## config.mk

```make
export PLATFORM = ihp-sg13g2
export DESIGN_NAME = dram_read_arbiter
export DESIGN_NICKNAME = d
export VERILOG_FILES = /design/src/rtl/dram_arb_pkg.sv /design/src/rtl/dram_read_arbiter_rr_arbiter.sv /design/src/rtl/dram_read_arbiter.sv
export SDC_FILE = /design/constraint.sdc
export NUM_CORES = 1
export LEC_CHECK = 0
export BUFFER_PORTS_ARGS = -buffer_cell sg13g2_buf_2
export CORE_AREA = 18 18 241 244
export DETAILED_ROUTE_END_ITERATION = 6
export DIE_AREA = 0 0 259 262
export HOLD_SLACK_MARGIN = 0.06
export PLACE_DENSITY = 0.55
export REMOVE_ABC_BUFFERS = 1
export SLEW_MARGIN = 20
export SYNTH_ARGS = -nofsm -noshare
export SYNTH_HDL_FRONTEND = slang
export SYNTH_SLANG_ARGS = --single-unit
```

## constraint.sdc

```tcl
create_clock -name clk -period 1.68 [get_ports clk]
set_clock_uncertainty 0.1 [all_clocks]
set_input_delay 0.252 -clock clk [delete_from_list [all_inputs] [get_ports clk]]
set_output_delay 0.252 -clock clk [all_outputs]
set_load 0.02 [all_outputs]
```

## src/rtl/dram_arb_pkg.sv

```systemverilog
// Shared types and constants for the DRAM read arbiter.
//   state_e     : arbiter FSM states
//   AXI_DATA_W  : AXI read data width
//   ADDR_W_DEF  : default byte address width
//   BEAT_CNT_W  : beat counter width (matches the 8-bit AXI length)
package dram_arb_pkg;

    typedef enum logic [1:0] {
        ST_IDLE = 2'd0,
        ST_ADDR = 2'd1,
        ST_DATA = 2'd2
    } state_e;

    localparam int unsigned AXI_DATA_W = 256;
    localparam int unsigned ADDR_W_DEF = 33;
    localparam int unsigned BEAT_CNT_W = 8;

endpackage

```

## src/rtl/dram_read_arbiter_rr_arbiter.sv

```systemverilog
// Round-robin priority select: picks the first set request at or after ptr,
// searching circularly.
//   req  : request vector
//   ptr  : highest-priority index
//   gnt  : one-hot grant (zero when no request)
//   idx  : encoded grant index
//   any  : at least one request is set
module rr_arbiter
    import dram_arb_pkg::*;
#(
    parameter int unsigned NUM_REQ = 4,
    parameter int unsigned IDX_W   = $clog2(NUM_REQ)
) (
    input  logic [NUM_REQ-1:0] req,
    input  logic [IDX_W-1:0]   ptr,
    output logic [NUM_REQ-1:0] gnt,
    output logic [IDX_W-1:0]   idx,
    output logic               any
);

    logic [IDX_W-1:0] pos;

    // Scan from the farthest offset to the nearest so the nearest set bit wins.
    always_comb begin
        gnt = '0;
        idx = '0;
        pos = '0;
        any = |req;
        for (int unsigned k = 0; k < NUM_REQ; k++) begin
            pos = IDX_W'((32'(ptr) + NUM_REQ - 1 - k) % NUM_REQ);
            if (req[pos]) begin
                idx = pos;
            end
        end
        if (any) begin
            gnt[idx] = 1'b1;
        end
    end

endmodule

```

## src/rtl/dram_read_arbiter.sv

```systemverilog
// Shares one 256-bit AXI read port between NUM_REQ requesters, one burst
// outstanding at a time, round-robin fairness.
// Optional build macro: DRAM_ARB_WATCHDOG_EN enables an idle-beat watchdog
// that aborts a stalled burst after TIMEOUT cycles and pulses err_out.
//   req_valid/req_addr/req_len : per-requester read requests (packed)
//   req_ready                  : one-hot accept pulse (IDLE cycle of grant)
//   rsp_valid/rsp_last/rsp_data: beat steering back to the owning requester
//   axi_ar*                    : AXI read address channel
//   axi_r*                     : AXI read data channel
//   err_out                    : watchdog abort pulse
// rsp_*, req_ready, axi_arvalid_out, axi_rready_out and err_out are decoded
// from the state register and live inputs; AR payload comes from latches.
module dram_read_arbiter
    import dram_arb_pkg::*;
#(
    parameter int unsigned NUM_REQ = 4,
    parameter int unsigned ID_W    = 8,
    parameter int unsigned ADDR_W  = ADDR_W_DEF
`ifdef DRAM_ARB_WATCHDOG_EN
    ,
    parameter int unsigned TIMEOUT = 1024
`endif
) (
    input  logic                        clk,
    input  logic                        rst,
    input  logic [NUM_REQ-1:0]          req_valid,
    input  logic [NUM_REQ*ADDR_W-1:0]   req_addr,
    input  logic [NUM_REQ*8-1:0]        req_len,
    output logic [NUM_REQ-1:0]          req_ready,
    output logic [NUM_REQ-1:0]          rsp_valid,
    output logic                        rsp_last,
    output logic [AXI_DATA_W-1:0]       rsp_data,
    output logic                        axi_arvalid_out,
    input  logic                        axi_arready_in,
    output logic [ID_W-1:0]             axi_arid_out,
    output logic [ADDR_W-1:0]           axi_araddr_out,
    output logic [7:0]                  axi_arlen_out,
    input  logic                        axi_rvalid_in,
    input  logic [ID_W-1:0]             axi_rid_in,
    input  logic [AXI_DATA_W-1:0]       axi_rdata_in,
    output logic                        axi_rready_out,
    output logic                        err_out
);

    localparam int unsigned IDX_W = $clog2(NUM_REQ);

    state_e                state_q, state_d;
    logic [IDX_W-1:0]      ptr_q, ptr_d;
    logic [IDX_W-1:0]      gnt_idx_q, gnt_idx_d;
    logic [ADDR_W-1:0]     addr_q, addr_d;
    logic [BEAT_CNT_W-1:0] len_q, len_d;
    logic [BEAT_CNT_W-1:0] beat_q, beat_d;

    logic [ADDR_W-1:0]     addr_arr [NUM_REQ];
    logic [BEAT_CNT_W-1:0] len_arr  [NUM_REQ];
    logic [NUM_REQ-1:0]    arb_gnt;
    logic [IDX_W-1:0]      arb_idx;
    logic                  arb_any;
    logic                  rid_match;
    logic [IDX_W-1:0]      ptr_next;

    // Unpack the per-requester address/length fields.
    for (genvar i = 0; i < NUM_REQ; i++) begin : g_unpack
        assign addr_arr[i] = req_addr[i*ADDR_W +: ADDR_W];
        assign len_arr[i]  = req_len[i*BEAT_CNT_W +: BEAT_CNT_W];
    end

    rr_arbiter #(
        .NUM_REQ (NUM_REQ),
        .IDX_W   (IDX_W)
    ) u_rr (
        .req (req_valid),
        .ptr (ptr_q),
        .gnt (arb_gnt),
        .idx (arb_idx),
        .any (arb_any)
    );

    assign rid_match      = (axi_rid_in == ID_W'(gnt_idx_q));
    assign ptr_next       = IDX_W'((32'(gnt_idx_q) + 32'd1) % NUM_REQ);
    assign axi_arid_out   = ID_W'(gnt_idx_q);
    assign axi_araddr_out = addr_q;
    assign axi_arlen_out  = len_q;

`ifdef DRAM_ARB_WATCHDOG_EN
    localparam int unsigned WD_W = $clog2(TIMEOUT + 1);
    logic [WD_W-1:0] wdog_q, wdog_d;
    logic            err_c;
    assign err_out = err_c;

    // Idle-beat watchdog counter.
    always_ff @(posedge clk) begin
        if (rst) begin
            wdog_q <= '0;
        end else begin
            wdog_q <= wdog_d;
        end
    end
`else
    assign err_out = 1'b0;
`endif

    // State and latch registers.
    always_ff @(posedge clk) begin
        if (rst) begin
            state_q   <= ST_IDLE;
            ptr_q     <= '0;
            gnt_idx_q <= '0;
            addr_q    <= '0;
            len_q     <= '0;
            beat_q    <= '0;
        end else begin
            state_q   <= state_d;
            ptr_q     <= ptr_d;
            gnt_idx_q <= gnt_idx_d;
            addr_q    <= addr_d;
            len_q     <= len_d;
            beat_q    <= beat_d;
        end
    end

    // Next-state, grant latching and beat steering.
    always_comb begin
        state_d         = state_q;
        ptr_d           = ptr_q;
        gnt_idx_d       = gnt_idx_q;
        addr_d          = addr_q;
        len_d           = len_q;
        beat_d          = beat_q;
        req_ready       = '0;
        rsp_valid       = '0;
        rsp_last        = 1'b0;
        rsp_data        = '0;
        axi_arvalid_out = 1'b0;
        axi_rready_out  = 1'b0;
`ifdef DRAM_ARB_WATCHDOG_EN
        wdog_d          = '0;
        err_c           = 1'b0;
`endif

        case (state_q)
            ST_IDLE: begin
                if (arb_any) begin
                    gnt_idx_d = arb_idx;
                    addr_d    = addr_arr[arb_idx];
                    len_d     = len_arr[arb_idx];
                    req_ready = arb_gnt;
                    state_d   = ST_ADDR;
                end
            end
            ST_ADDR: begin
                axi_arvalid_out = 1'b1;
                if (axi_arready_in) begin
                    beat_d  = '0;
                    state_d = ST_DATA;
                end
            end
            ST_DATA: begin
                axi_rready_out = 1'b1;
                rsp_data       = axi_rdata_in;
                // Beats for other IDs are accepted and dropped.
                if (axi_rvalid_in && rid_match) begin
                    rsp_valid[gnt_idx_q] = 1'b1;
                    beat_d               = beat_q + BEAT_CNT_W'(1);
                    if (beat_q == len_q) begin
                        rsp_last = 1'b1;
                        ptr_d    = ptr_next;
                        state_d  = ST_IDLE;
                    end
                end
`ifdef DRAM_ARB_WATCHDOG_EN
                if (axi_rvalid_in) begin
                    wdog_d = '0;
                end else if (32'(wdog_q) + 32'd1 >= TIMEOUT) begin
                    err_c   = 1'b1;
                    ptr_d   = ptr_next;
                    state_d = ST_IDLE;
                end else begin
                    wdog_d = wdog_q + WD_W'(1);
                end
`endif
            end
            default: begin
                state_d = ST_IDLE;
            end
        endcase

        // Keep every decoded output quiet while reset is applied.
        if (rst) begin
            req_ready       = '0;
            rsp_valid       = '0;
            rsp_last        = 1'b0;
            rsp_data        = '0;
            axi_arvalid_out = 1'b0;
            axi_rready_out  = 1'b0;
`ifdef DRAM_ARB_WATCHDOG_EN
            err_c           = 1'b0;
`endif
        end
    end

endmodule
```

==> results of run 1 <==
[sequential cells by signal (all words and copies together), names as in the netlist]
signal	count
gnt_idx_q	2
beat_q	8
ptr_q	2
state_q	2
axi_araddr_out	33
axi_arlen_out	8
[cell type report]
cell class              count  area [um^2]
clock buffers               9        212.3
clock inverters             1        5.443
fillers                  3441        32170
inverters                  89        491.7
multi-input cells         537         5674
flip-flops and latches     55         2698
tie cells                  62        450.0
repair buffers            866         7974
[logic make-up after synthesis]
logic type / Yosys count
xor+xnor: 14
mux: 45
compound gates: 107
flops: 55
other cells: 2
simple gates: 371
buf+inv: 159
[per-stage QoR]
step             util  cells  power [mW]  setup slack, ns
2_1_floorplan       -    743       2.453          -0.9790
3_3_place_gp   0.3445   1600       3.146           0.1179
3_5_place_dp   0.3451   1604       3.153          -0.3176
4_1_cts        0.3501   1613       3.913        0.0004475
5_1_grt        0.3524   1619       4.070        -0.007829
6_report       0.3524   1619       3.899          0.08850
[layer usage]
layer   part of all wire  vias up
Metal2              0.51     3959
Metal5           0.00023        -
Metal1                 -     4121
Metal3              0.46      227
Metal4             0.035        4
[worst paths after layout]
| path | slack (ns) | start | end |
|---|---|---|---|
| max | 0.09 | gnt_idx_q[0] | rsp_valid[3] |
| min | 0.17 | req_addr[127] | axi_araddr_out[28] |
| max reg2reg | 0.17 | ptr_q[0] | axi_araddr_out[22] |
| min reg2reg | 0.24 | state_q[1] | state_q[0] |
[cell usage after synthesis, types with 2 or more instances]
library cell and count:
a21oi_1 8, a21oi_2 3, a221oi_1 42, and2_1 301
and3_1 3, and4_1 2, buf_1 12, buf_2 33
buf_4 6, buf_8 19, dfrbpq_1 55, inv_1 87
inv_2 2, mux2_1 45, nand2_1 9, nand2_2 2
nand3_1 4, nand4_1 4, nor2_1 12, nor2b_1 6
nor3_1 6, nor4_1 6, o21ai_1 53, or2_1 3
or3_1 5, xor2_1 13
[repair_timing]
item | 4_1_cts | 5_1_grt
setup endpoints to repair | 126 | 179
setup buffers | 0 | 6
gates resized for setup | 16 | 19
pin swaps | 0 | 2
[power by group]
part           total [mW]  switching, mW  internal [mW]
clock network       0.744          0.345          0.397
logic                1.19          0.585          0.601
registers            1.97         0.0495           1.92
total                3.90          0.980           2.92
[worst max-delay path, stage by stage (launching register included)]
cell and delay [ns]:
dfrbpq_1 0.24, xor2_1 0.14, nor2_2 0.15, nand3_1 0.17
nor4_1 0.19, buf_2 0.16
==> metrics.md, run 1 <==
| Metric | Value |
|---|---|
| Run status | `finished clean` |
| Die X | `approximately 260 um` |
| Required @ worst endpoint | `approximately 1.3 ns` |
| Pleak | `~2100 nW` |
| Synth top area cells | `and2_1 28%, dfrbpq_1 28%, mux2_1 8.3%, a221oi_1 6.2%, o21ai_1 4.9%` |
| Die ar. | `0.06786 mm^2` |
| Seq/Total Area, Yosys | `0.2753` |
| Antenna diodes | `0` |
| Worst-Margin Slew | `0.2269 ns` |
| Main combinational cell family by area after synthesis | `simple AND/OR/NAND/NOR gates` |
| WL Metal4 | `approximately 2.1 mm` |
| Total GRT Usage | `0.1098` |
| Avg WL per Cell | `37.31 um` |
| Area leader, netlist | `and2_1` |
| Metal2 WL | `30.81 mm` |
| FMAX | `approximately 630 MHz` |
| GRT Metal2 Usage | `0.2577` |
| Reg2Reg Depth | `9` |
| Xor/xnor share of the synthesized area | `0.02076` |
| Hold Fails Final Rpt | `0` |
| Root Driver | `buf_8` |
| Number of port buffers | `745` |
| CP Max Fanout | `7` |
| Synth cell types | `38` |
| Largest net degree at the start of global routing | `9` |
| Max_cap viols | `0` |
| Maximum vdd ir drop | `0.004670 V` |
| Metal3 Routed Length | `approximately 27 mm` |
| H-tree Lvls | `3` |
| WL final | `between 60 and 70 mm` |
| Crit Path Category | `reg -> out` |
| Number of global-route vias before repair | `between 8000 and 9000` |
| Most frequent cells in the layout | `770 x buf_2, 301 x and2_1, 88 x inv_1` |
| Layout area overhead | `78.87%` |
| DR vias | `between 8000 and 9000` |
| Worst Hold Depth | `3` |
| Cts hold-fix bufs | `0` |
| I/O pin count | `about 750` |
| First-pass GRT wire length | `~80 mm` |
| TritonCTS Buffers | `9` |
| Share of cells above drive strength 1 | `0.5059` |
| Flops & latches, synth | `55` |
| Post-synthesis simple-gate area fraction | `0.3504` |
| Final setup viols | `0` |
| Detail Placement HPWL | `55.49 mm` |
| Setup TNS Final | `0 ns` |
| DRC | `0` |
| Post-route cell area | `0.01751 mm^2` |
| Die Y | `262 um` |
| Clk sink count | `between 50 and 60` |
| Clock Latency Late Sink | `0.19 ns` |
| Ys flop type | `dfrbpq_1` |
| TritonCTS clock tree | `built` |
| Layer carrying the most global-route usage | `Metal2` |
| Max-fanout violation count | `0` |
| Most common cell after layout, fill and taps aside | `buf_2` |
| Yosys top cell area share | `0.2790` |
| WHS | `~0.17 ns` |
| Pwr/cell area | `between 200 and 250 mW/mm^2` |
| Inserted tap cell count | `0` |
| Complex-gate fraction of the synthesized area | `0.1246` |
| Initial Util | `0.1970` |
| Crit path DAT | `approximately 1.2 ns` |
| Metal4 Usage GRT | `0.004129` |
| Minimum clock period after layout | `1.591 ns` |
| Cell area after synthesis | `0.009787 mm^2` |
| Worst slew margin | `0.9095` |
| DRT Pass-1 Iters | `5` |
| Placed Area | `0.01714 mm^2` |
| Iteration-0 DRC Markers | `434` |
| Core area | `0.04967 mm^2` |
| GRT overflow | `0` |
| Routability congestion estimate | `around 0.75` |
| Warnings from Yosys | `1` |
| Post-Syn Instances | `about 750` |
| Nets | `a little over 2000` |
| Clock input transition at the sequential cells of the worst setup and hold paths | `about 0.030 ns` |
| Post-synthesis mux area share | `0.08343` |
| GR Util Metal3 | `0.1837` |
| Vias per std cell | `around 5.1` |
| Fin crit share | `0.9473` |
| Maximum clock insertion buffer count | `2` |
| Syn Area/Cell | `about 13 um^2` |
| Row cnt | `59` |
| Critical path capture point type | `output pin` |
| Final Max Slew Viols | `0` |
| Initial antenna violation count | `0` |
| Startpoint Class | `register` |
| Detail Route Antenna Nets | `0` |
| Class of the worst hold path | `in -> reg` |
Note: power is estimated with default switching activity, not from simulation.
==> inputs of run 2 (changes only) <==
--- a/config.mk
+++ b/config.mk
@@ -7,10 +7,11 @@
 export LEC_CHECK = 0
 export BUFFER_PORTS_ARGS = -buffer_cell sg13g2_buf_2
 export CORE_AREA = 18 18 241 244
+export CTS_CLUSTER_DIAMETER = 30
 export DETAILED_ROUTE_END_ITERATION = 6
 export DIE_AREA = 0 0 259 262
 export HOLD_SLACK_MARGIN = 0.06
-export PLACE_DENSITY = 0.55
+export PLACE_DENSITY = 0.5
 export REMOVE_ABC_BUFFERS = 1
 export SLEW_MARGIN = 20
 export SYNTH_ARGS = -nofsm -noshare
==> metrics.md, run 2 (synthesis gave the netlist of run 1 again) <==
| Metric | Value |
|---|---|
| Max_cap viols | `0 (unchanged)` |
| WL Metal4 | `1.419 mm (-32%)` |
| Max FFs per register | `33 (unchanged)` |
| Avg WL per Cell | `39.55 um (+6.0%)` |
| TritonCTS Buffers | `9 (unchanged)` |
| Sequential cell area | `0.002698 mm^2 (unchanged)` |
| CP peak stage delay | `0.20 ns (-0.04 ns)` |
| Number of global-route vias before repair | `8587 (-1.7%)` |
| Metal4 Usage GRT | `0.001814 (-0.002315)` |
| Metal3 Routed Length | `29.09 mm (+5.8%)` |
| FF-to-FF setup slack | `0.18 ns (about the same)` |
| Most frequent cells in the layout | `763 x buf_2, 301 x and2_1, 88 x inv_1` |
| Layout area overhead | `78.94% (about the same)` |
| Reg2Reg Depth | `7 (-2)` |
| Class of the worst hold path | `in -> reg` |
| CP Max Fanout | `8 (+1)` |
| GR Util Metal3 | `0.1932 (+0.009502)` |
| Fill cells | `3452 (+0.32%)` |
| Hold Fails Final Rpt | `0 (unchanged)` |
| Total GRT Usage | `0.1148 (+0.005036)` |
| Iteration-0 DRC Markers | `502 (+16%)` |
| Fin crit share | `0.9489 (+0.001582)` |
| Crit path DAT | `1.24 ns (about the same)` |
| Clk sink count | `55 (unchanged)` |
| Initial Util | `0.1970 (unchanged)` |
| First-pass GRT wire length | `81.93 mm (+3.5%)` |
| Critical path's top delay family | `buffers and inverters` |
| Reg-to-reg endpoint | `axi_araddr_out[31]` |
| TritonCTS clock tree | `built` |
| Share of cells above drive strength 1 | `0.5087 (+0.002860)` |
| Endpoint with the worst hold slack | `ptr_q[0]` |
| Detail Placement HPWL | `58.42 mm (+5.3%)` |
| Maximum vdd ir drop | `0.005864 V (+26%)` |
| Inserted tap cell count | `0 (unchanged)` |
| Initial antenna violation count | `0 (unchanged)` |
| Most common cell after layout, fill and taps aside | `buf_2` |
| Largest net degree at the start of global routing | `9 (unchanged)` |
| Core area | `0.04967 mm^2 (unchanged)` |
| Detail Route Antenna Nets | `0 (unchanged)` |
| Cell Chain, Critical Path | `nor2b_2 > nand2_2 > inv_4 > buf_16 > buf_4 > buf_8 > buf_4 > and2_1 > buf_4` |
| GRT Metal2 Usage | `0.2708 (+0.01301)` |
| Layer carrying the most global-route usage | `Metal2` |
| CP max stage cell | `dfrbpq_2` |
| DRT Pass-1 Iters | `4 (-1)` |
| Cts hold-fix bufs | `0 (unchanged)` |
| Hold Path Origin | `rst` |
| Maximum clock insertion buffer count | `2 (unchanged)` |
| Worst Hold Depth | `2 (-1)` |
| Clock input transition at the sequential cells of the worst setup and hold paths | `0.04 ns (about the same)` |
| Die X | `259 um (unchanged)` |
| H-tree Lvls | `3 (unchanged)` |
| Row cnt | `59 (unchanged)` |
| Routability congestion estimate | `0.7594 (+0.77%)` |
| Fin util | `0.3526 (about the same)` |
| Final setup viols | `0 (unchanged)` |
| Nets | `2041 (-0.73%)` |
| Startpoint Class | `register` |
| DR vias | `8212 (-1.2%)` |
| Max-fanout violation count | `0 (unchanged)` |
| Clock Latency Late Sink | `0.18 ns (about the same)` |
| Die ar. | `0.06786 mm^2 (unchanged)` |
| Crit Path Category | `reg -> out` |
| Worst-Margin Slew | `0.2704 ns (+0.04351 ns)` |
| Pwr/cell area | `222.5 mW/mm^2 (about the same)` |
| FMAX | `627.3 MHz (-0.17%)` |
| Critical path capture point type | `output pin` |
| I/O pin count | `753 (unchanged)` |
| Final Max Slew Viols | `0 (unchanged)` |
| Minimum clock period after layout | `1.594 ns (+0.002658 ns)` |
| Pleak | `2111 nW (+0.19%)` |
| Required @ worst endpoint | `1.33 ns (about the same)` |
| GRT overflow | `0 (unchanged)` |
| Area occupied by multi-input gates | `0.005672 mm^2 (about the same)` |
| WHS | `0.1616 ns (-0.01047 ns)` |
| Crit-path most repeated cell | `buf_4` |
| CP Buf/Inv Count | `6 (+5)` |
| WL final | `63.43 mm (+5.0%)` |
| Run status | `finished clean` |
| Number of port buffers | `745 (unchanged)` |
| Die Y | `262 um (unchanged)` |
| Root Driver | `buf_8` |
| FF-to-FF Start | `ptr_q[0]` |
| Vias per std cell | `5.120 (-0.27%)` |
| Metal2 WL | `32.92 mm (+6.9%)` |
| Worst slew margin | `0.8922 (-0.01735)` |
| DRC | `0 (unchanged)` |
| Antenna diodes | `0 (unchanged)` |
==> run 2: layer usage <==
layer	vias to the layer above	share of wire
Metal2	3944	0.52
Metal5	-	0
Metal3	171	0.46
Metal1	4097	-
Metal4	0	0.022
==> run 2: how the worst max path moves through the flow <==
stage | start | endpoint | slack, ns | cells past startpoint
2_1_floorplan | req_valid[0] | axi_araddr_out[11] | -0.98 | 5
3_3_place_gp | req_valid[0] | axi_araddr_out[9] | 0.03 | 8
3_5_place_dp | rst | rsp_data[81] | -0.04 | 10
4_1_cts | state_q[1] | rsp_data[31] | 0.01 | 9
5_1_grt | state_q[1] | rsp_data[81] | -0.003 | 9
6_report | state_q[1] | rsp_data[81] | 0.09 | 9
==> run 2: stage by stage <==
step                power [mW]  area, um^2  std cells   TNS [ns]  worst slack, ns
CTS                      3.918       17460       1600          0          0.01421
detailed placement       3.160       17210       1589    -0.2030         -0.03814
floorplan                2.453        9301        743    -160.60          -0.9790
global placement         3.155       17190       1587          0          0.02767
global route             4.072       17510       1604  -0.003072        -0.003072
finish                   3.897       17510       1604          0          0.08585
==> run 2: layout make-up <==
class	count	area share
Tie cell	62	0.02569
Timing Repair Buffer	851	0.4559
Sequential cell	55	0.1541
Clock buffer	9	0.01212
Clock inverter	1	0.0003108
Inverter	89	0.02808
Multi-Input combinational cell	537	0.3239
==> run 2: repair_timing <==
| action | 4_1_cts | 5_1_grt |
|---|---|---|
| gates resized for setup | 7 | 5 |
| setup buffers | 1 | 5 |
| pin swaps | 1 | 1 |
| setup endpoints to repair | 133 | 35 |
==> run 2: report_power, final <==
| part | switching [mW] | internal [mW] |
|---|---|---|
| logic | 0.581 | 0.603 |
| registers | 0.0489 | 1.92 |
| clock network | 0.345 | 0.397 |
==> inputs of run 3 (changes only) <==
--- a/config.mk
+++ b/config.mk
@@ -11,7 +11,7 @@
 export DETAILED_ROUTE_END_ITERATION = 6
 export DIE_AREA = 0 0 259 262
 export HOLD_SLACK_MARGIN = 0.06
-export PLACE_DENSITY = 0.5
+export PLACE_DENSITY = 0.61
 export REMOVE_ABC_BUFFERS = 1
 export SLEW_MARGIN = 20
 export SYNTH_ARGS = -nofsm -noshare
==> metrics.md, run 3 (synthesis gave the netlist of run 1 again) <==
| Metric | Value |
|---|---|
| DR vias | `8324 (+1.4%)` |
| Clock Latency Late Sink | `0.18 ns (about the same)` |
| Critical path's top delay family | `buffers and inverters` |
| Max FFs per register | `33 (unchanged)` |
| CP Max Fanout | `8 (unchanged)` |
| Final setup viols | `0 (unchanged)` |
| First-pass GRT wire length | `78.61 mm (-4.1%)` |
| Clock input transition at the sequential cells of the worst setup and hold paths | `0.03 ns (about the same)` |
| Routability congestion estimate | `0.7199 (-5.2%)` |
| Initial antenna violation count | `1 (+1)` |
| Post-route cell area | `0.01739 mm^2 (-0.70%)` |
| Initial Util | `0.1970 (unchanged)` |
| RSZ-0062 raised after global routing | `yes` |
| TritonCTS Buffers | `9 (unchanged)` |
| Worst slew margin | `0.9034 (+0.01119)` |
| CP max stage cell | `dfrbpq_2` |
| Root Driver | `buf_8` |
| Placed Area | `0.01710 mm^2 (-0.63%)` |
| Minimum clock period after layout | `1.573 ns (-0.02120 ns)` |
| Max_cap viols | `0 (unchanged)` |
| GRT overflow | `0 (unchanged)` |
| Detail Route Antenna Nets | `0 (unchanged)` |
| DP Cell Count | `1593 (+0.25%)` |
| Total GRT Usage | `0.1092 (-0.005613)` |
| TritonCTS clock tree | `built` |
| Largest net degree at the start of global routing | `9 (unchanged)` |
| Total power | `3.872 mW (-0.64%)` |
| Hold Fails Final Rpt | `0 (unchanged)` |
| Most common cell after layout, fill and taps aside | `buf_2` |
| Startpoint Class | `register` |
| Avg WL per Cell | `37.48 um (-5.2%)` |
| Inserted tap cell count | `0 (unchanged)` |
| Fin crit share | `0.9363 (-0.01262)` |
| Die Y | `262 um (unchanged)` |
| Required @ worst endpoint | `1.33 ns (about the same)` |
| Crit Path Category | `reg -> out` |
| Maximum vdd ir drop | `0.004911 V (-16%)` |
| H-tree Lvls | `3 (unchanged)` |
| Most frequent cells in the layout | `770 x buf_2, 301 x and2_1, 88 x inv_1` |
| DRT Pass-1 Iters | `5 (+1)` |
| Pwr/cell area | `222.7 mW/mm^2 (about the same)` |
| Layout area overhead | `77.68%` |
| Maximum clock insertion buffer count | `2 (unchanged)` |
| Place WS | `-0.1021 ns (-0.06394 ns)` |
| Clk sink count | `55 (unchanged)` |
| Core area | `0.04967 mm^2 (unchanged)` |
| Vias per std cell | `5.177 (+1.1%)` |
| Number of global-route vias before repair | `8488 (-1.2%)` |
| DRC | `0 (unchanged)` |
| Non-Filler Instances | `1608 (+0.25%)` |
| Share of cells above drive strength 1 | `0.5050 (-0.003753)` |
| Worst-Margin Slew | `0.2423 ns (-0.02806 ns)` |
| Min setup slack post-route | `0.1071 ns (+0.02120 ns)` |
| Die X | `259 um (unchanged)` |
| Final Max Slew Viols | `0 (unchanged)` |
| Max-fanout violation count | `0 (unchanged)` |
| Run status | `finished clean` |
| WL final | `60.27 mm (-5.0%)` |
| Fin util | `0.3501 (-0.002484)` |
| Cts hold-fix bufs | `0 (unchanged)` |
| I/O pin count | `753 (unchanged)` |
| FMAX | `635.7 MHz (+1.3%)` |
| Die ar. | `0.06786 mm^2 (unchanged)` |
| Cell Chain, Critical Path | `nor2b_2 > nand2_2 > inv_4 > buf_4 > buf_4 > buf_2 > and2_1 > buf_2` |
| Antenna diodes | `0 (unchanged)` |
| Number of port buffers | `745 (unchanged)` |
| Iteration-0 DRC Markers | `476 (-5.2%)` |
| Fill cells | `3417 (-1.0%)` |
| Pleak | `2121 nW (+0.48%)` |
| CP Buf/Inv Count | `5 (-1)` |
| Detail Placement HPWL | `55.52 mm (-5.0%)` |
| Row cnt | `59 (unchanged)` |
| Nets | `2045 (+0.20%)` |
| CP peak stage delay | `0.22 ns (+0.02 ns)` |
| Critical path capture point type | `output pin` |
| Class of the worst hold path | `in -> reg` |
| Crit path DAT | `1.22 ns (-0.02 ns)` |
-- run 3: changes by cell type in the layout (fill, tap and decap cells not counted), sizes merged --
cell / before / now
buf: 860 / 864
-- run 3: layout make-up --
type | instances | area [um^2] | area share
timing repair buffer | 855 | 7865 | 0.4523
multi-input combinational | 537 | 5668 | 0.3260
sequential | 55 | 2696 | 0.1551
inverter | 89 | 491.7 | 0.02828
tie | 62 | 450.0 | 0.02588
clock buffer | 9 | 212.3 | 0.01221
clock inverter | 1 | 5.443 | 0.0003130
-- run 3: final timing paths --
kind / startpoint / end / slack (ns) / cells past startpoint
worst max-delay path: state_q[1] / rsp_data[60] / 0.11 / 8
worst min-delay path: rst / state_q[1] / 0.14 / 2
worst max register to register: ptr_q[0] / axi_araddr_out[1] / 0.19 / 7
worst min register to register: state_q[1] / state_q[0] / 0.21 / 1
-- run 3: routing by layer --
| metal | GRT usage | routed length (um) |
|---|---|---|
| Metal4 | 0.001939 | 1628 |
| Metal2 | 0.2542 | 30570 |
| Metal5 | 0 | 21 |
| Metal3 | 0.1863 | 28050 |
-- run 3: repair_timing --
| item | in CTS | in global routing |
|---|---|---|
| setup endpoints to repair | 128 | 110 |
| setup buffers | 0 | 5 |
| gates resized for setup | 6 | 8 |
| pin swaps | 0 | 3 |
| cloned | 0 | 0 |
| endpoints found under the hold margin | 0 | 0 |
-- run 3: report_power, final --
group	switching [mW]	internal, mW
combinational	0.579	0.598
clock	0.323	0.396
sequential	0.0535	1.92
total	0.956	2.91
-- run 3: metrics by stage --
step / hold WS (ns) / setup TNS (ns)
2_1_floorplan: 0.1961 / -160.60
3_3_place_gp: 0.2287 / -1.303
3_5_place_dp: 0.2400 / -0.7713
4_1_cts: 0.1209 / 0
5_1_grt: 0.1324 / -0.005793
6_report: 0.1434 / 0
